===== src/rtl/uart_pkg.sv =====
`default_nettype none
// ============================================================================
// Module      : uart_pkg
// Description : Shared UART definitions: receiver state encoding, oversampling
//               constants and the three-sample majority vote helper.
// Revision    : 1.0 - initial release
// ============================================================================
package uart_pkg;

  localparam int OVERSAMPLE  = 16;  // ticks per bit
  localparam int DATA_BITS   = 8;   // payload bits per frame
  localparam int TICK_CENTRE = 7;   // tick index of the start-bit centre

  typedef enum logic [2:0] {
    ST_IDLE      = 3'd0,
    ST_START     = 3'd1,
    ST_DATA      = 3'd2,
    ST_PARITY    = 3'd3,
    ST_STOP      = 3'd4,
    ST_WAIT_HIGH = 3'd5
  } rx_state_t;

  // Majority of three samples; rejects a single-tick disturbance on the line.
  function automatic logic maj3(input logic a, input logic b, input logic c);
    return (a & b) | (a & c) | (b & c);
  endfunction

endpackage
`default_nettype wire


===== src/rtl/uart_receiver_if.sv =====
`default_nettype none
// ============================================================================
// Module      : uart_receiver_if
// Description : Bundle of the receiver's serial input, timing strobe, enable
//               and received-byte outputs. master = line/tick source side,
//               slave = the receiver.
// Revision    : 1.0 - initial release
// ============================================================================
interface uart_receiver_if;
  logic       tick;
  logic       RxEn;
  logic       Rx;
  logic [7:0] RxData;
  logic       RxDone;
  logic       FrameErr;
  logic       ParityErr;

  modport master (output tick, RxEn, Rx,
                  input  RxData, RxDone, FrameErr, ParityErr);
  modport slave  (input  tick, RxEn, Rx,
                  output RxData, RxDone, FrameErr, ParityErr);
endinterface
`default_nettype wire


===== src/rtl/uart_rx_sync.sv =====
`default_nettype none
// ============================================================================
// Module      : uart_rx_sync
// Description : Two-flop synchronizer for the asynchronous serial line.
//               Both flops reset to 1 so the line reads idle out of reset.
// Revision    : 1.0 - initial release
// ============================================================================
module uart_rx_sync (
  input  wire logic Clk,
  input  wire logic Reset,
  input  wire logic i_d,
  output logic      o_q
);

  logic r_meta;
  logic r_sync;

  // Two-stage resynchronisation of the raw line into the Clk domain.
  always_ff @(posedge Clk or posedge Reset) begin
    if (Reset) begin
      r_meta <= 1'b1;
      r_sync <= 1'b1;
    end else begin
      r_meta <= i_d;
      r_sync <= r_meta;
    end
  end

  assign o_q = r_sync;

endmodule
`default_nettype wire


===== src/rtl/uart_receiver.sv =====
`default_nettype none
// ============================================================================
// Module      : uart_receiver
// Description : 16x-oversampled UART receive engine (8N1, or 8E1 when the
//               UART_RX_PARITY_EN macro is defined). Each data, parity and
//               stop bit is a majority vote of three consecutive tick samples
//               taken at the bit-period wrap. Outputs are registered pulses.
// Revision    : 1.0 - initial release
// ============================================================================
module uart_receiver
  import uart_pkg::*;
(
  input  wire logic         Clk,
  input  wire logic         Reset,
  uart_receiver_if.slave    bus
);

  logic                 w_rx_s;
  rx_state_t            r_state;
  rx_state_t            w_state_nxt;
  logic [3:0]           r_tcnt;
  logic [3:0]           w_tcnt_nxt;
  logic [2:0]           r_bidx;
  logic [2:0]           w_bidx_nxt;
  logic [DATA_BITS-1:0] r_shift;
  logic [DATA_BITS-1:0] w_shift_nxt;
  logic [DATA_BITS-1:0] r_data;
  logic [DATA_BITS-1:0] w_data_nxt;
  logic [1:0]           r_hist;
  logic                 r_done;
  logic                 w_done_nxt;
  logic                 r_ferr;
  logic                 w_ferr_nxt;
  logic                 w_vote;
  logic                 w_wrap;
`ifdef UART_RX_PARITY_EN
  logic                 r_par;
  logic                 w_par_nxt;
  logic                 r_perr;
  logic                 w_perr_nxt;
`endif

  uart_rx_sync u_rx_sync (
    .Clk   (Clk),
    .Reset (Reset),
    .i_d   (bus.Rx),
    .o_q   (w_rx_s)
  );

  // Vote over the two previous tick samples and the current one; the
  // decision is taken on the tick where the bit counter wraps.
  assign w_vote = maj3(r_hist[1], r_hist[0], w_rx_s);
  assign w_wrap = bus.tick && (r_tcnt == 4'(OVERSAMPLE - 1));

  // State register.
  always_ff @(posedge Clk or posedge Reset) begin
    if (Reset) r_state <= ST_IDLE;
    else       r_state <= w_state_nxt;
  end

  // Tick-sampled history of the synchronized line for the majority vote.
  always_ff @(posedge Clk or posedge Reset) begin
    if (Reset)         r_hist <= 2'b11;
    else if (bus.tick) r_hist <= {r_hist[0], w_rx_s};
  end

  // Next-state, counter, shift-register and output-pulse decode.
  always_comb begin
    w_state_nxt = r_state;
    w_tcnt_nxt  = bus.tick ? (r_tcnt + 4'd1) : r_tcnt;
    w_bidx_nxt  = r_bidx;
    w_shift_nxt = r_shift;
    w_data_nxt  = r_data;
    w_done_nxt  = 1'b0;
    w_ferr_nxt  = 1'b0;
`ifdef UART_RX_PARITY_EN
    w_par_nxt   = r_par;
    w_perr_nxt  = 1'b0;
`endif
    case (r_state)
      ST_IDLE: begin
        w_tcnt_nxt = 4'd0;
        if (bus.tick && bus.RxEn && !w_rx_s) begin
          w_state_nxt = ST_START;
        end
      end
      ST_START: begin
        if (bus.tick && (r_tcnt == 4'(TICK_CENTRE))) begin
          w_tcnt_nxt = 4'd0;
          w_bidx_nxt = 3'd0;
          // A line back high at the centre was only a glitch.
          w_state_nxt = w_rx_s ? ST_IDLE : ST_DATA;
        end
      end
      ST_DATA: begin
        if (w_wrap) begin
          w_shift_nxt = {w_vote, r_shift[DATA_BITS-1:1]};
          w_bidx_nxt  = r_bidx + 3'd1;
          if (r_bidx == 3'(DATA_BITS - 1)) begin
`ifdef UART_RX_PARITY_EN
            w_state_nxt = ST_PARITY;
`else
            w_state_nxt = ST_STOP;
`endif
          end
        end
      end
`ifdef UART_RX_PARITY_EN
      ST_PARITY: begin
        if (w_wrap) begin
          w_par_nxt   = w_vote;
          w_state_nxt = ST_STOP;
        end
      end
`endif
      ST_STOP: begin
        if (w_wrap) begin
          w_data_nxt = r_shift;
`ifdef UART_RX_PARITY_EN
          w_perr_nxt = ^{r_shift, r_par};
`endif
          if (w_vote) begin
            w_done_nxt  = 1'b1;
            w_state_nxt = ST_IDLE;
          end else begin
            w_ferr_nxt  = 1'b1;
            w_state_nxt = ST_WAIT_HIGH;
          end
        end
      end
      ST_WAIT_HIGH: begin
        // Hold off until the line recovers so a break cannot retrigger.
        w_tcnt_nxt = 4'd0;
        if (bus.tick && w_rx_s) w_state_nxt = ST_IDLE;
      end
      default: begin
        w_state_nxt = ST_IDLE;
        w_tcnt_nxt  = 4'd0;
      end
    endcase
  end

  // Datapath registers and registered output pulses.
  always_ff @(posedge Clk or posedge Reset) begin
    if (Reset) begin
      r_tcnt  <= 4'd0;
      r_bidx  <= 3'd0;
      r_shift <= '0;
      r_data  <= '0;
      r_done  <= 1'b0;
      r_ferr  <= 1'b0;
`ifdef UART_RX_PARITY_EN
      r_par   <= 1'b0;
      r_perr  <= 1'b0;
`endif
    end else begin
      r_tcnt  <= w_tcnt_nxt;
      r_bidx  <= w_bidx_nxt;
      r_shift <= w_shift_nxt;
      r_data  <= w_data_nxt;
      r_done  <= w_done_nxt;
      r_ferr  <= w_ferr_nxt;
`ifdef UART_RX_PARITY_EN
      r_par   <= w_par_nxt;
      r_perr  <= w_perr_nxt;
`endif
    end
  end

  assign bus.RxData   = r_data;
  assign bus.RxDone   = r_done;
  assign bus.FrameErr = r_ferr;
`ifdef UART_RX_PARITY_EN
  assign bus.ParityErr = r_perr;
`else
  assign bus.ParityErr = 1'b0;
`endif

endmodule
`default_nettype wire


===== src/flat_wrapper.sv =====
// flat-port wrapper written by rule: the top's interface ports become plain ports
module uart_receiver_flat import uart_pkg::*;
  (Clk, Reset, bus_tick, bus_RxEn, bus_Rx, bus_RxData, bus_RxDone, bus_FrameErr, bus_ParityErr);
  uart_receiver_if bus_i ();
  input  wire logic Clk;
  input  wire logic Reset;
  input wire logic [$bits(bus_i.tick)-1:0] bus_tick;
  input wire logic [$bits(bus_i.RxEn)-1:0] bus_RxEn;
  input wire logic [$bits(bus_i.Rx)-1:0] bus_Rx;
  output wire logic [$bits(bus_i.RxData)-1:0] bus_RxData;
  output wire logic [$bits(bus_i.RxDone)-1:0] bus_RxDone;
  output wire logic [$bits(bus_i.FrameErr)-1:0] bus_FrameErr;
  output wire logic [$bits(bus_i.ParityErr)-1:0] bus_ParityErr;
  assign bus_i.tick = bus_tick;
  assign bus_i.RxEn = bus_RxEn;
  assign bus_i.Rx = bus_Rx;
  assign bus_RxData = bus_i.RxData;
  assign bus_RxDone = bus_i.RxDone;
  assign bus_FrameErr = bus_i.FrameErr;
  assign bus_ParityErr = bus_i.ParityErr;
  uart_receiver u_core (.Clk(Clk), .Reset(Reset), .bus(bus_i));
endmodule

===== config.mk =====
export PLATFORM = ihp-sg13g2
export DESIGN_NAME = uart_receiver_flat
export DESIGN_NICKNAME = d
export VERILOG_FILES = /design/src/rtl/uart_pkg.sv /design/src/rtl/uart_receiver_if.sv /design/src/rtl/uart_rx_sync.sv /design/src/rtl/uart_receiver.sv /design/src/flat_wrapper.sv
export SDC_FILE = /design/constraint.sdc
export NUM_CORES = 1
export LEC_CHECK = 0
export ABC_AREA = 1
export BUFFER_PORTS_ARGS = -buffer_cell sg13g2_buf_4
export CAP_MARGIN = 25
export CORE_MARGIN = 20
export CORE_UTILIZATION = 62
export CTS_BUF_LIST = sg13g2_buf_8
export CTS_CLUSTER_DIAMETER = 200
export DETAILED_ROUTE_END_ITERATION = 7
export PLACE_DENSITY_LB_ADDON = 0.2
export SETUP_SLACK_MARGIN = 0.15
export SKIP_LAST_GASP = 1
export SLEW_MARGIN = 20
export SYNTH_ARGS = -nofsm -noshare
export SYNTH_HDL_FRONTEND = slang
export SYNTH_SLANG_ARGS = --single-unit

===== constraint.sdc =====
create_clock -name Clk -period 1.8 [get_ports Clk]
set_clock_uncertainty 0.15 [all_clocks]
set_input_delay 0.09 -clock Clk [delete_from_list [all_inputs] [get_ports Clk]]
set_output_delay 0.09 -clock Clk [all_outputs]
set_load 0.01 [all_outputs]

# ---- After elaboration in Yosys (flattened, before gate mapping)
# Cells that the tools add are included.
dict set report classes {
  addsub 2
  eq_ne 13
  muxes 21
  bitwise 5
  reduce_logical 13
}
# op count
set ops {}
lappend ops {{3-bit two-way mux} 9}
lappend ops {{3-bit case mux with 5 select lines} 1}
lappend ops {{2-bit by 1-bit != test with 1-bit output (second input constant)} 6}
lappend ops {{3-bit equality test (second input constant)} 3}
lappend ops {{4-bit two-way mux} 2}
lappend ops {{4-bit case mux with 2 select lines} 1}
lappend ops {{1-bit two-way mux} 6}
lappend ops {{3-bit case mux with 2 select lines} 1}
lappend ops {{6-bit AND reduction} 1}
lappend ops {{1-bit logical AND} 5}
lappend ops {{4-bit by 1-bit adder with 4-bit output (second input constant)} 1}
lappend ops {{4-bit by 3-bit equality test with 1-bit output (second input constant)} 1}
lappend ops {{4-bit equality test (second input constant)} 1}
lappend ops {{2-bit AND reduction} 2}
lappend ops {{3-bit by 1-bit adder with 3-bit output (second input constant)} 1}
lappend ops {{1-bit bitwise AND} 3}
lappend ops {{3-bit by 1-bit equality test with 1-bit output (second input constant)} 1}
lappend ops {{3-bit by 2-bit equality test with 1-bit output (second input constant)} 1}
lappend ops {{3-bit logical NOT} 1}
lappend ops {{3-bit AND reduction} 1}
lappend ops {{2-bit two-way mux} 1}
lappend ops {{1-bit OR} 2}
lappend ops {{2-bit nonzero test} 1}
lappend ops {{2-bit OR reduction} 1}
lappend ops {{1-bit logical NOT} 1}
dict set report totals {
  ff_bits 32
  output_inout_bits 11
  word_cells 64
}

# ---- Longest topological paths before layout
# Gate-level depths: netlist of the first run.
dict set report depth {
  word_depth 6
  ltp_mapped 8
  ltp_nobuf 8
}

# ---- Modules after synthesis
# Synthesis of the first run repeated with hierarchy kept, for this count alone.
dict set report hier_totals {
  cells_unflattened 158
  hier_area_um2 2587.3
}
# mod instances cells_per_inst area_each_um2
set by_module_without_submodules {}
lappend by_module_without_submodules {uart_receiver 1 153 2467.5}
lappend by_module_without_submodules {uart_rx_sync 1 5 119.8}

# ---- Worst setup path after synthesis of the first run
# No wires, ideal clock.
dict set report synth_timing {
  path_kind {flip-flop to flip-flop}
  startpoint {register u_core.r_state[1]}
  endpoint {register u_core.r_shift[0]}
  setup_time_ps 126
  arrival_time_ps 837
  setup_slack_ps 686
  path_stages_with_launch 8
  cell_sequence {dfrbpq_1 -> inv_1 -> nor3_1 -> inv_1 -> nor2_2 -> buf_8 -> nand2_1 -> o21ai_1}
}
dict set report synth_between {
  elab_chain_len 2
}
# item line
set synth_lines {}
lappend synth_lines {{start: declaration} uart_receiver.sv:19} ;# rx_state_t r_state;
lappend synth_lines {{start signal: assignment} uart_receiver.sv:58} ;# else r_state <= w_state_nxt;
lappend synth_lines {{3-bit by 2-bit equality test with 1-bit output} uart_receiver.sv:80} ;# case (r_state)
lappend synth_lines {{2-bit AND reduction (no line)} n/a}
lappend synth_lines {{end signal: assignment} uart_receiver.sv:159} ;# r_shift <= w_shift_nxt;
lappend synth_lines {{end: declaration} uart_receiver.sv:25} ;# logic [DATA_BITS-1:0] r_shift;
# Every way passes these cells.
# A chain may end at the register's enable or synchronous reset.

# ---- Worst setup path after layout of the first run
dict set report layout_timing {
  startpoint {input bus_tick}
  endpoint {register u_core.r_shift[6]}
}
dict set report layout_between {
  elab_chain_len 2
}
# item line
set layout_lines {}
lappend layout_lines {{start: declaration} flat_wrapper.sv:7} ;# input wire logic [$bits(bus_i.tick)-1:0] bus_tick;
lappend layout_lines {{1-bit logical AND} uart_receiver.sv:53} ;# assign w_wrap = bus.tick && (r_tcnt == 4'(OVERSAMPLE - 1));
lappend layout_lines {{2-bit AND reduction (no line)} n/a}
# Every way passes these cells.

==> results.md, run 1 <==
| Quantity | Value |
| --- | --- |
| Non-filler instance count after layout | 187 |
| Worst Max-Slew Pin Slew | 247.9 ps |
| Antenna violations before repair | 0 |
| Clock slew seen by the registers of the worst setup and hold paths | 20 ps |
| Cell area after synthesis | 2580 um^2 |
| Post-Syn Nets | 162 |
| Cells traversed along the worst timing path | dlygate4sd3_1 -> buf_4 -> nand2_2 -> nor2b_2 -> nand3_1 -> nor2_2 -> buf_1 -> nand2_1 -> o21ai_1 |
| Routed WL per cell | 21.54 um |
| Power per Cell Area | 550.4 nW/um^2 |
| Final count of negative-setup-slack endpoints | 0 |
| Number of max-fanout violations in the final report | 0 |
| Vertical die dimension | 104.5 um |
| First-pass DRT Iterations | 4 |
| Slack of the worst reg-to-reg path | 440 ps |
| Number of flip-flops and latches in the synthesized netlist | 32 |
| Stage delay of the slowest cell on the critical path | 350 ps |
| Area growth from synthesis to layout | 18.00% |
| Area of all sequential standard cells | 1568 um^2 |
| IR Drop Worst-Case VDD | 0.003432 V |
| Hold Path Class | in -> async |
| Worst Setup Slack post-DPL | 465.5 ps |
| Synth warnings | 1 |
| Ratio of cells with drive above 1 in the final layout | 0.1444 |
| Core area | 3890 um^2 |
| Critical path launch point | bus_tick |
| CTS tree | built |
| Clock insertion delay at the later pin of the skew report | 160 ps |
| Die width | 104.5 um |
| Source of the worst register-to-register timing path | u_core.r_state[1]$_DFFE_PP0P_ |
| Input/output buffers | 14 |
| Total wirelength of the detailed-routed design | 4028 um |
| Leading cell types in the layout, fill and taps excluded | 40 x nand2_1, 32 x dfrbpq_1, 21 x o21ai_1, 20 x inv_1, 14 x buf_4 |
| H-tree Lvls | 3 |
| Via count of the first global-routing pass | 1076 |
| Avg Inst Size Synth | 16.43 um^2 |
| Slowest library cell on the worst path | dlygate4sd3_1 |
| Via count | 1102 |
| Starting density of the core | 0.6632 |
| Final Hold Vio Count | 0 |
| Sequential share of the synthesized area | 0.6076 |
| Number of instances in the placed design | 176 |
| Setup TNS after final layout | 0 ps |
| Inserted Diodes | 0 |
| Maximum capacitance violations | 0 |
| Half-perimeter wire length of the detailed placement result | 3104 um |
| Number of distinct library cell variants in the gate-level netlist after synthesis | 21 |
| Crit path launch type | input port |
| Static leakage | 75.13 nW |
| Critical path type | in -> reg |
| Number of buffers created by CTS | 9 |
| Unrepaired setup endpoints after global routing | no |
| Gate count after technology mapping | 157 |
| Max-slew headroom at the worst pin | 0.9011 |
| CP Max Fanout | 8 |
| Drt initial violations | 91 |
| Core Rows | 16 |
| Max-slew violation count | 0 |
| Setup crit end kind | flop |
| DR vias/cell | 5.893 |
| Most frequent standard cell in the layout excluding fill and tap cells | nand2_1 |
| Number of clock sinks | 32 |
| Arrival time of data at the critical path endpoint | 1400 ps |
| Highest clock rate | 652.5 MHz |
| Final Cycle Share | 0.8515 |
| Tap cell count | 0 |
| Count of antenna-violating nets left after detailed routing | 0 |
| Area of combinational cells with multiple inputs | 847.3 um^2 |
| Req. time, crit path | 1670 ps |
| Min Tclk post-route | 1533 ps |
| Endpoint of the worst register-to-register path | u_core.r_shift[6]$_DFFE_PP0P_ |
| Largest net degree at the start of global routing | 9 |
| GRT Util Overall | 0.05723 |
| Depth of the worst register-to-register path | 7 |
| # resized after CTS | 0 |
| Floorplan die area | 10920 um^2 |
| Filler cells | 157 |
| CTS root buf | buf_8 |
| Ports placed on the boundary | 16 |
| Number of DRC violations after detailed routing | 0 |
| Critical path destination | u_core.r_shift[6]$_DFFE_PP0P_ |
| Maximum clock insertion buffer count | 2 |
| Final Wtd Congestion | 0.4951 |
| Final Power | 0.001676 W |
| Post-layout nets | 194 |
| Wire length of the first global-routing pass | 6480 um |
| Remaining Overflow, GRT | 0 |
| Outcome | finished, final reports clean |
| Final setup slack of the worst path | 267.4 ps |
-- power breakdown --
group,internal [W],switching (W),total (W)
logic,0.0000507,0.0000751,0.000126
registers,0.000981,0.0000188,0.00100
clock network,0.000365,0.000185,0.000550
-- how the worst min path moves through the flow --
stage / cells past startpoint / from / to / slack [ps]
final: 2 / Reset / u_core.r_tcnt[1]$_DFF_PP0_ / 50
after global routing: 2 / Reset / u_core.r_tcnt[1]$_DFF_PP0_ / 60
after CTS: 2 / Reset / u_core.r_tcnt[1]$_DFF_PP0_ / 50
after detailed placement: 0 / u_core.u_rx_sync.r_meta$_DFF_PP1_ / u_core.u_rx_sync.o_q$_DFF_PP1_ / 40
after global placement: 0 / u_core.u_rx_sync.r_meta$_DFF_PP1_ / u_core.u_rx_sync.o_q$_DFF_PP1_ / 30
after floorplan: 1 / bus_Rx / u_core.u_rx_sync.r_meta$_DFF_PP1_ / -9
-- synth_stat cells (all sizes together) --
master	count	area, um^2
a21oi	2	18.14
and2	1	9.072
buf	4	48.99
dfrbpq	32	1568
inv	20	108.9
mux2	1	18.14
nand2	41	301.2
nand2b	2	18.14
nand3	9	81.65
nand4	2	21.77
nor2	10	79.83
nor2b	3	30.84
nor3	7	63.50
o21ai	21	190.5
tielo	1	7.258
xor2	1	14.52
-- layout make-up --
class | instances | share of cell area
clock buffer | 9 | 0.06973
sequential | 32 | 0.5149
timing repair buffer | 25 | 0.09893
tie | 1 | 0.002384
multi-input combinational | 100 | 0.2783
inverter | 20 | 0.03576
-- routing by layer --
metal | up-vias | wire length [um] | GRT usage | part of all wire
Metal5 | - | 0 | 0 | 0
Metal4 | 0 | 104 | 0 | 0.026
Metal3 | 29 | 1653 | 0.08305 | 0.41
Metal2 | 487 | 2270 | 0.1559 | 0.56
Metal1 | 586 | - | - | -
-- registers in the layout (all words and copies together) (netlist names) --
name,flops
u_core.r_shift,8
u_core.u_rx_sync.o_q,1
u_core.bus.RxData,8
u_core.bus.RxDone,1
u_core.r_state,3
u_core.r_bidx,3
u_core.r_hist,2
u_core.u_rx_sync.r_meta,1
u_core.bus.FrameErr,1
u_core.r_tcnt,4
-- cell families after synthesis --
kind of cell,count (synthesis),synth area share
flip-flops,32,0.6076
buffers and inverters,24,0.06118
AO/OA/AOI/OAI,23,0.08087
AND/OR/NAND/NOR,75,0.2349
multiplexers,1,0.007032
XOR/XNOR,1,0.005626
other,1,0.002813
-- timing repair --
| action | 4_1_cts | 5_1_grt |
|---|---|---|
| hold buffers | 2 | 0 |
| setup buffers | 0 | 0 |
| hold endpoints to repair | 4 | 0 |
-- worst max-delay path, delay by kind of cell --
kind / cells / cell delay [ps]
buf+inv: 3 / 650
simple gates: 5 / 600
compound gates: 1 / 60
-- metrics by stage --
step / utilization / hold slack (ps) / cell area [um^2]
6_report: 0.7826 / 46.93 / 3045
2_1_floorplan: - / -9.162 / 2580
3_5_place_dp: 0.7197 / 42.51 / 2800
4_1_cts: 0.7826 / 47.57 / 3045
5_1_grt: 0.7826 / 55.90 / 3045
3_3_place_gp: 0.7197 / 34.17 / 2800
(Power assumes the default switching activity.)
==> inputs of run 2 (changes only) <==
--- a/config.mk
+++ b/config.mk
@@ -10,7 +10,7 @@
 export CAP_MARGIN = 25
 export CORE_MARGIN = 20
 export CORE_UTILIZATION = 62
-export CTS_BUF_LIST = sg13g2_buf_8
+export CTS_BUF_LIST = sg13g2_buf_4 sg13g2_buf_8
 export CTS_CLUSTER_DIAMETER = 200
 export DETAILED_ROUTE_END_ITERATION = 7
 export PLACE_DENSITY_LB_ADDON = 0.2
==> constraint.sdc (replaced) <==
create_clock -name Clk -period 1.8 [get_ports Clk]
set_clock_uncertainty 0.15 [all_clocks]
set_input_delay 0 -clock Clk [delete_from_list [all_inputs] [get_ports Clk]]
set_output_delay 0 -clock Clk [all_outputs]
set_load 0.01 [all_outputs]
==> run 2 against run 1 <==
Core utilization fell by 2.2 points. Non-clock buffer count is 1 lower. Setup slack improved by 94 ps. Count of clock-buffer cells in the layout did not move. Combinational power is essentially flat. Maximum frequency increased by 6.5%. Sequential share of layout area grew 1.5 points. First-iteration DRC count down 31%. Register-to-register slack about the same. Sequential power about the same. Highest routed layer unchanged.
==> results.md, run 2 (synthesis gave the netlist of run 1 again) <==
| Quantity | Value | vs previous |
| --- | --- | --- |
| Outcome | finished, final reports clean | unchanged |
| Number of max-fanout violations in the final report | 0 | unchanged |
| Worst Max-Slew Pin Slew | 243.0 ps | was 247.9 ps |
| Maximum clock insertion buffer count | 2 | unchanged |
| Final setup slack of the worst path | 360.9 ps | was 267.4 ps |
| Number of DRC violations after detailed routing | 0 | unchanged |
| Most frequent standard cell in the layout excluding fill and tap cells | nand2_1 | unchanged |
| Via count | 1112 | was 1102 |
| Setup crit end kind | flop | unchanged |
| Buffer and inverter count on the worst path | 3 | unchanged |
| Core Rows | 16 | unchanged |
| Via count of the first global-routing pass | 1099 | was 1076 |
| Power per Cell Area | 492.5 nW/um^2 | was 550.4 nW/um^2 |
| Leading cell types in the layout, fill and taps excluded | 40 x nand2_1, 32 x dfrbpq_1, 23 x buf_4, 21 x o21ai_1, 20 x inv_1 | was 40 x nand2_1, 32 x dfrbpq_1, 21 x o21ai_1, 20 x inv_1, 14 x buf_4 |
| CTS tree | built | unchanged |
| Hold_ws | 17.91 ps | was 46.93 ps |
| Top cell family by delay on the critical path | buffers and inverters | unchanged |
| Sum of Metal3 wire segment lengths after detailed routing | 1653 um | unchanged |
| Static leakage | 75.45 nW | was 75.13 nW |
| Source of the worst register-to-register timing path | u_core.r_tcnt[0]$_DFF_PP0_ | was u_core.r_state[1]$_DFFE_PP0P_ |
| Highest clock rate | 694.9 MHz | was 652.5 MHz |
| Max-slew headroom at the worst pin | 0.9031 | was 0.9011 |
| Clock slew seen by the registers of the worst setup and hold paths | 40 ps | was 20 ps |
| Final Cycle Share | 0.7995 | was 0.8515 |
| Routed wire length on Metal4 | 189 um | was 104 um |
| Wl on Metal2 | 2085 um | was 2270 um |
| CP Max Fanout | 8 | unchanged |
| Post-layout nets | 193 | was 194 |
| DR vias/cell | 5.978 | was 5.893 |
| Max-slew violation count | 0 | unchanged |
| Final Hold Vio Count | 0 | unchanged |
| Wire length of the first global-routing pass | 6530 um | was 6480 um |
| Routed WL per cell | 21.12 um | was 21.54 um |
| Unrepaired setup endpoints after global routing | no | unchanged |
| Stage delay of the slowest cell on the critical path | 350 ps | about the same |
| Maximum capacitance violations | 0 | unchanged |
| Arrival time of data at the critical path endpoint | 1360 ps | was 1400 ps |
| GRT Util Overall | 0.05607 | was 0.05723 |
| Final Wtd Congestion | 0.4953 | was 0.4951 |
| Non-filler instance count after layout | 186 | was 187 |
| Input/output buffers | 14 | unchanged |
| Number of clock sinks | 32 | unchanged |
| Antenna violations before repair | 0 | unchanged |
| CTS root buf | buf_4 | was buf_8 |
| Critical path type | in -> reg | unchanged |
| First-pass DRT Iterations | 4 | unchanged |
| Inserted Diodes | 0 | unchanged |
| Area growth from synthesis to layout | 14.63% | was 18.00% |
| Hold Path Class | in -> async | unchanged |
| Drt initial violations | 63 | was 91 |
| Count of antenna-violating nets left after detailed routing | 0 | unchanged |
| Req. time, crit path | 1730 ps | was 1670 ps |
| Vertical die dimension | 104.5 um | unchanged |
| Final count of negative-setup-slack endpoints | 0 | unchanged |
| IR Drop Worst-Case VDD | 0.004659 V | was 0.003432 V |
| Half-perimeter wire length of the detailed placement result | 2950 um | was 3104 um |
| Tap cell count | 0 | unchanged |
| Filler cells | 168 | was 157 |
| Core area | 3890 um^2 | unchanged |
| Starting density of the core | 0.6632 | unchanged |
| Setup Fix Bufs, Post-CTS | 0 | unchanged |
| Number of buffers created by CTS | 9 | unchanged |
| Clock insertion delay at the later pin of the skew report | 210 ps | was 160 ps |
| Critical path launch point | bus_tick | unchanged |
| Die width | 104.5 um | unchanged |
| Number of instances in the placed design | 175 | was 176 |
| Cells traversed along the worst timing path | dlygate4sd3_1 -> buf_4 -> nand2_2 -> nor2b_2 -> nand3_1 -> nor2_2 -> buf_1 -> nand2_1 -> o21ai_1 | unchanged |
| Ratio of cells with drive above 1 in the final layout | 0.1505 | was 0.1444 |
| Min Tclk post-route | 1439 ps | was 1533 ps |
| Total wirelength of the detailed-routed design | 3928 um | was 4028 um |
| Remaining Overflow, GRT | 0 | unchanged |
| Ports placed on the boundary | 16 | unchanged |
| Largest net degree at the start of global routing | 9 | unchanged |
| H-tree Lvls | 3 | unchanged |
| Slowest library cell on the worst path | dlygate4sd3_1 | unchanged |
| Floorplan die area | 10920 um^2 | unchanged |
| Crit path launch type | input port | unchanged |
| Setup TNS after final layout | 0 ps | unchanged |
| Worst Setup Slack post-DPL | 470.9 ps | was 465.5 ps |
run 2: area by class of cell:
cell class / instances / area [um^2] / area share
clock buffer: 9 / 130.6 / 0.04417
timing repair buffer: 24 / 295.7 / 0.1000
tie: 1 / 7.258 / 0.002454
sequential: 32 / 1568 / 0.5301
inverter: 20 / 108.9 / 0.03681
multi-input combinational: 100 / 847.3 / 0.2865
run 2: metrics by stage:
stage | util | area [um^2] | power (W)
floorplan | - | 2580 | 0.001092
global placement | 0.7183 | 2794 | 0.001116
detailed placement | 0.7183 | 2794 | 0.001127
CTS | 0.7603 | 2957 | 0.001466
global route | 0.7603 | 2957 | 0.001512
finish | 0.7603 | 2957 | 0.001457
run 2: power breakdown:
| part | switching, W | internal, W |
|---|---|---|
| combinational | 0.0000779 | 0.0000507 |
| sequential | 0.0000166 | 0.000978 |
| clock | 0.000151 | 0.000182 |
| total | 0.000245 | 0.00121 |
run 2: what timing repair did:
action,4_1_cts,5_1_grt
hold buffers,2,0
resized for setup,0,0
hold endpoints to repair,5,0
run 2: final timing paths:
check	endpoint	slack [ps]	cells after the start
worst max-delay path	u_core.r_shift[5]$_DFFE_PP0P_	360	9
worst min-delay path	u_core.r_tcnt[2]$_DFF_PP0_	20	2
worst max register to register	u_core.r_shift[5]$_DFFE_PP0P_	440	7
worst min register to register	u_core.u_rx_sync.o_q$_DFF_PP1_	50	0
max in group asynchronous	u_core.r_shift[2]$_DFFE_PP0P_	1040	4
min in group Clk	u_core.r_state[0]$_DFFE_PP0P_	20	7
run 2: per-layer routing:
layer | global-route usage | share of wire
Metal4 | 0 | 0.048
Metal3 | 0.07937 | 0.42
Metal2 | 0.1555 | 0.53
Metal5 | 0 | 0
==> inputs of run 3 (changes only) <==
--- a/config.mk
+++ b/config.mk
@@ -5,11 +5,11 @@
 export SDC_FILE = /design/constraint.sdc
 export NUM_CORES = 1
 export LEC_CHECK = 0
-export ABC_AREA = 1
+export ABC_AREA = 0
 export BUFFER_PORTS_ARGS = -buffer_cell sg13g2_buf_4
 export CAP_MARGIN = 25
 export CORE_MARGIN = 20
-export CORE_UTILIZATION = 62
+export CORE_UTILIZATION = 53
 export CTS_BUF_LIST = sg13g2_buf_4 sg13g2_buf_8
 export CTS_CLUSTER_DIAMETER = 200
 export DETAILED_ROUTE_END_ITERATION = 7
==> constraint.sdc (replaced) <==
create_clock -name Clk -period 1.3 [get_ports Clk]
set_clock_uncertainty 0.15 [all_clocks]
set_input_delay 0 -clock Clk [delete_from_list [all_inputs] [get_ports Clk]]
set_output_delay 0 -clock Clk [all_outputs]
set_load 0.01 [all_outputs]
==> run 3 against run 2 <==
Synthesized area is 6.0% higher. Register-to-register slack worse by 260 ps. Non-clock buffer count up 16. Sequential share of layout area is 4.0 points lower. Critical path depth fell by 5. Wire length rose by 5.3%. Core utilization decreased by 10 points. Synthesized cell count is 16% lower.
==> results.md, run 3 <==
| Quantity | Value | vs previous |
| --- | --- | --- |
| Wire length of the first global-routing pass | 6746 um | was 6530 um |
| Critical path type | reg -> reg | was in -> reg |
| Synth warnings | 1 | unchanged |
| Remaining Overflow, GRT | 0 | unchanged |
| Routed WL per cell | 23.91 um | was 21.12 um |
| Half-perimeter wire length of the detailed placement result | 2962 um | was 2950 um |
| Tap cell count | 0 | unchanged |
| Inserted Diodes | 0 | unchanged |
| Count of antenna-violating nets left after detailed routing | 0 | unchanged |
| Core Rows | 18 | was 16 |
| Number of DRC violations after detailed routing | 0 | unchanged |
| Area of all sequential standard cells | 1575 um^2 | was 1568 um^2 |
| Filler cells | 224 | was 168 |
| Unrepaired setup endpoints after global routing | yes | was no |
| Post-Syn Nets | 137 | was 162 |
| Number of max-fanout violations in the final report | 0 | unchanged |
| Sequential share of the synthesized area | 0.5733 | was 0.6076 |
| Cell area after synthesis | 2734 um^2 | was 2580 um^2 |
| Highest clock rate | 895.1 MHz |  |
| Hold Path Class | in -> reg | was in -> async |
| Final Cycle Share | 0.8594 |  |
| Switching power | 0.0003562 W | was 0.0002455 W |
| Number of flip-flops and latches in the synthesized netlist | 32 | unchanged |
| Req. time, crit path | 1250 ps | was 1730 ps |
| Routed wire length on Metal4 | 165 um | was 189 um |
| Most frequent standard cell in the layout excluding fill and tap cells | dfrbpq_1 | was nand2_1 |
| Ports placed on the boundary | 16 | unchanged |
| Synth area leaders | dfrbpq_1 57%, mux2_1 11%, o21ai_1 3.3% | was dfrbpq_1 61%, nand2_1 11%, o21ai_1 7.4% |
| Power share of the clock group | 0.220 | was 0.229 |
| IR Drop Worst-Case VDD | 0.005942 V | was 0.004659 V |
| Total wirelength of the detailed-routed design | 4137 um | was 3928 um |
| Area of combinational cells with multiple inputs | 1023 um^2 | was 847.3 um^2 |
| Area growth from synthesis to layout | 17.52% | was 14.63% |
| CP Max Fanout | 5 | was 8 |
| Maximum capacitance violations | 0 | unchanged |
| GRT Util Overall | 0.04954 | was 0.05607 |
| Ratio of cells with drive above 1 in the final layout | 0.2486 | was 0.1505 |
| Avg Inst Size Synth | 20.71 um^2 | was 16.43 um^2 |
| Core area | 4866 um^2 | was 3890 um^2 |
| Hold_ws | 17.52 ps | was 17.91 ps |
| Fraction of power spent switching nets | 0.1672 | was 0.1685 |
| Via count of the first global-routing pass | 1156 | was 1099 |
| Starting density of the core | 0.5619 | was 0.6632 |
| Post-layout nets | 180 | was 193 |
| Fraction of synthesized cell area taken by the top area cell type | 0.5733 | was 0.6076 |
| Drt initial violations | 42 | was 63 |
| Most used standard cell by instance count after synthesis | dfrbpq_1 | was nand2_1 |
| Fraction of power consumed by combinational cells | 0.098 | was 0.088 |
| Antenna violations before repair | 0 | unchanged |
| Die width | 111.8 um | was 104.5 um |
| Clock insertion delay at the later pin of the skew report | 220 ps | was 210 ps |
| First-pass DRT Iterations | 4 | unchanged |
| Clock slew seen by the registers of the worst setup and hold paths | 40 ps | about the same |
| Maximum clock insertion buffer count | 2 | unchanged |
| Internal Pwr Total | 0.001774 W | was 0.001211 W |
| H-tree Lvls | 3 | unchanged |
| Setup TNS after final layout | 0 ps | unchanged |
| Number of buffers created by CTS | 9 | unchanged |
| Cells traversed along the worst timing path | and4_1 -> nand4_1 -> buf_2 -> mux2_1 | was dlygate4sd3_1 -> buf_4 -> nand2_2 -> nor2b_2 -> nand3_1 -> nor2_2 -> buf_1 -> nand2_1 -> o21ai_1 |
| Final count of negative-setup-slack endpoints | 0 | unchanged |
| Gate count after technology mapping | 132 | was 157 |
| CTS root buf | buf_4 | unchanged |
| Slowest library cell on the worst path | dfrbpq_2 | was dlygate4sd3_1 |
| Final Wtd Congestion | 0.4825 | was 0.4953 |
| Predominant post-synthesis flop cell | dfrbpq_1 | unchanged |
| Crit path launch type | flop | was input port |
| Outcome | finished, final reports clean | unchanged |
| Leading cell types in the layout, fill and taps excluded | 28 x dfrbpq_1, 23 x buf_4, 16 x mux2_1, 15 x buf_1, 10 x o21ai_1 | was 40 x nand2_1, 32 x dfrbpq_1, 23 x buf_4, 21 x o21ai_1, 20 x inv_1 |
| Floorplan die area | 12500 um^2 | was 10920 um^2 |
| Seq pwr share | 0.681 | was 0.683 |
| Largest net degree at the start of global routing | 9 | unchanged |
| Power per Cell Area | 663.0 nW/um^2 | was 492.5 nW/um^2 |
| Max-slew headroom at the worst pin | 0.9093 | was 0.9031 |
| CTS tree | built | unchanged |
| Vertical die dimension | 111.8 um | was 104.5 um |
| Stage delay of the slowest cell on the critical path | 200 ps | was 350 ps |
| Via count | 1077 | was 1112 |
| Sum of Metal3 wire segment lengths after detailed routing | 1742 um | was 1653 um |
| Setup crit end kind | flop | unchanged |
| Static leakage | 127.1 nW | was 75.45 nW |
| Wl on Metal2 | 2229 um | was 2085 um |
| Worst Max-Slew Pin Slew | 227.3 ps | was 243.0 ps |
| DR vias/cell | 6.225 | was 5.978 |
| Input/output buffers | 14 | unchanged |
| Number of clock sinks | 32 | unchanged |
| Max-slew violation count | 0 | unchanged |
| Min Tclk post-route | 1117 ps |  |
| Number of distinct library cell variants in the gate-level netlist after synthesis | 30 | was 21 |
| Leading cell types by count after synthesis | 32 x dfrbpq_1, 16 x mux2_1, 10 x nand2_1, 10 x o21ai_1 | was 40 x nand2_1, 32 x dfrbpq_1, 21 x o21ai_1, 20 x inv_1, 9 x nand3_1 |
| Library cell occupying the most area in the post-synthesis netlist | dfrbpq_1 | unchanged |
| Arrival time of data at the critical path endpoint | 1070 ps | was 1360 ps |
| Final Hold Vio Count | 0 | unchanged |
run 3: critical path: cells and delay by family (launching register included):
kind	cells	cell delay (ps)
buffers and inverters	1	160
flip-flops	1	200
multiplexers	1	140
AND/OR/NAND/NOR	2	350
run 3: cell families after synthesis:
kind of cell,after synthesis,share of synthesized area
AO/OA/AOI/OAI,19,0.06966
XOR/XNOR,4,0.02123
buffers and inverters,12,0.06370
flip-flops,32,0.5733
multiplexers,18,0.1208
other,1,0.002654
AND/OR/NAND/NOR,46,0.1486
run 3: final timing paths:
path | from | endpoint | slack (ps) | cells after the start
min in group asynchronous | Reset | u_core.bus.RxData[5]$_DFFE_PP0P_ | 340 | 3
min | bus_tick | u_core.bus.RxDone$_DFF_PP0_ | 20 | 5
max in group asynchronous | Reset | u_core.r_bidx[2]$_DFFE_PP0P_ | 370 | 4
max | u_core.r_tcnt[2]$_DFF_PP0_ | u_core.r_shift[4]$_DFFE_PP0P_ | 180 | 4
max reg2reg | u_core.r_tcnt[2]$_DFF_PP0_ | u_core.r_shift[4]$_DFFE_PP0P_ | 180 | 4
min reg2reg | u_core.u_rx_sync.r_meta$_DFF_PP1_ | u_core.u_rx_sync.o_q$_DFF_PP1_ | 50 | 0
run 3: per-layer routing:
metal   track usage  part of all wire  vias to the layer above
Metal3      0.07416              0.42                       35
Metal2       0.1319              0.54                      475
Metal5            0                 0                        -
Metal4            0             0.040                        0
Metal1            -                 -                      567
run 3: cell type report:
type                            instances  area share
Sequential cell                        32      0.4901
Multi-Input combinational cell         87      0.3185
Timing Repair Buffer                   40      0.1417
Clock buffer                            9     0.04066
Inverter                                4    0.006776
Tie cell                                1    0.002259
run 3: stage by stage:
step | instance area, um^2 | setup WS [ps] | std cells | utilization | power (W)
6_report | 3213 | 182.8 | 173 | 0.6603 | 0.002130
4_1_cts | 3128 | 153.3 | 170 | 0.6428 | 0.002113
3_3_place_gp | 2918 | 124.4 | 156 | 0.5996 | 0.001626
5_1_grt | 3213 | 127.8 | 173 | 0.6603 | 0.002203
3_5_place_dp | 2918 | 80.45 | 156 | 0.5996 | 0.001632
2_1_floorplan | 2734 | 178.0 | 132 | - | 0.001610
run 3: timing repair:
action / in CTS / in global routing
pin swaps: 1 / 2
hold endpoints to repair: 9 / 0
hold buffers: 4 / 0
gates resized for setup: 4 / 14
setup buffers: 1 / 3
endpoints found under the setup margin: 15 / 22
run 3: power by group through the flow:
| stage | logic (W) | clock network, W | registers (W) |
|---|---|---|---|
| after floorplan | 0.000160 | 0 | 0.00145 |
| after global placement | 0.000170 | 0 | 0.00146 |
| after detailed placement | 0.000174 | 0 | 0.00146 |
| after CTS | 0.000183 | 0.000480 | 0.00145 |
| after global routing | 0.000233 | 0.000515 | 0.00146 |
| final | 0.000210 | 0.000469 | 0.00145 |
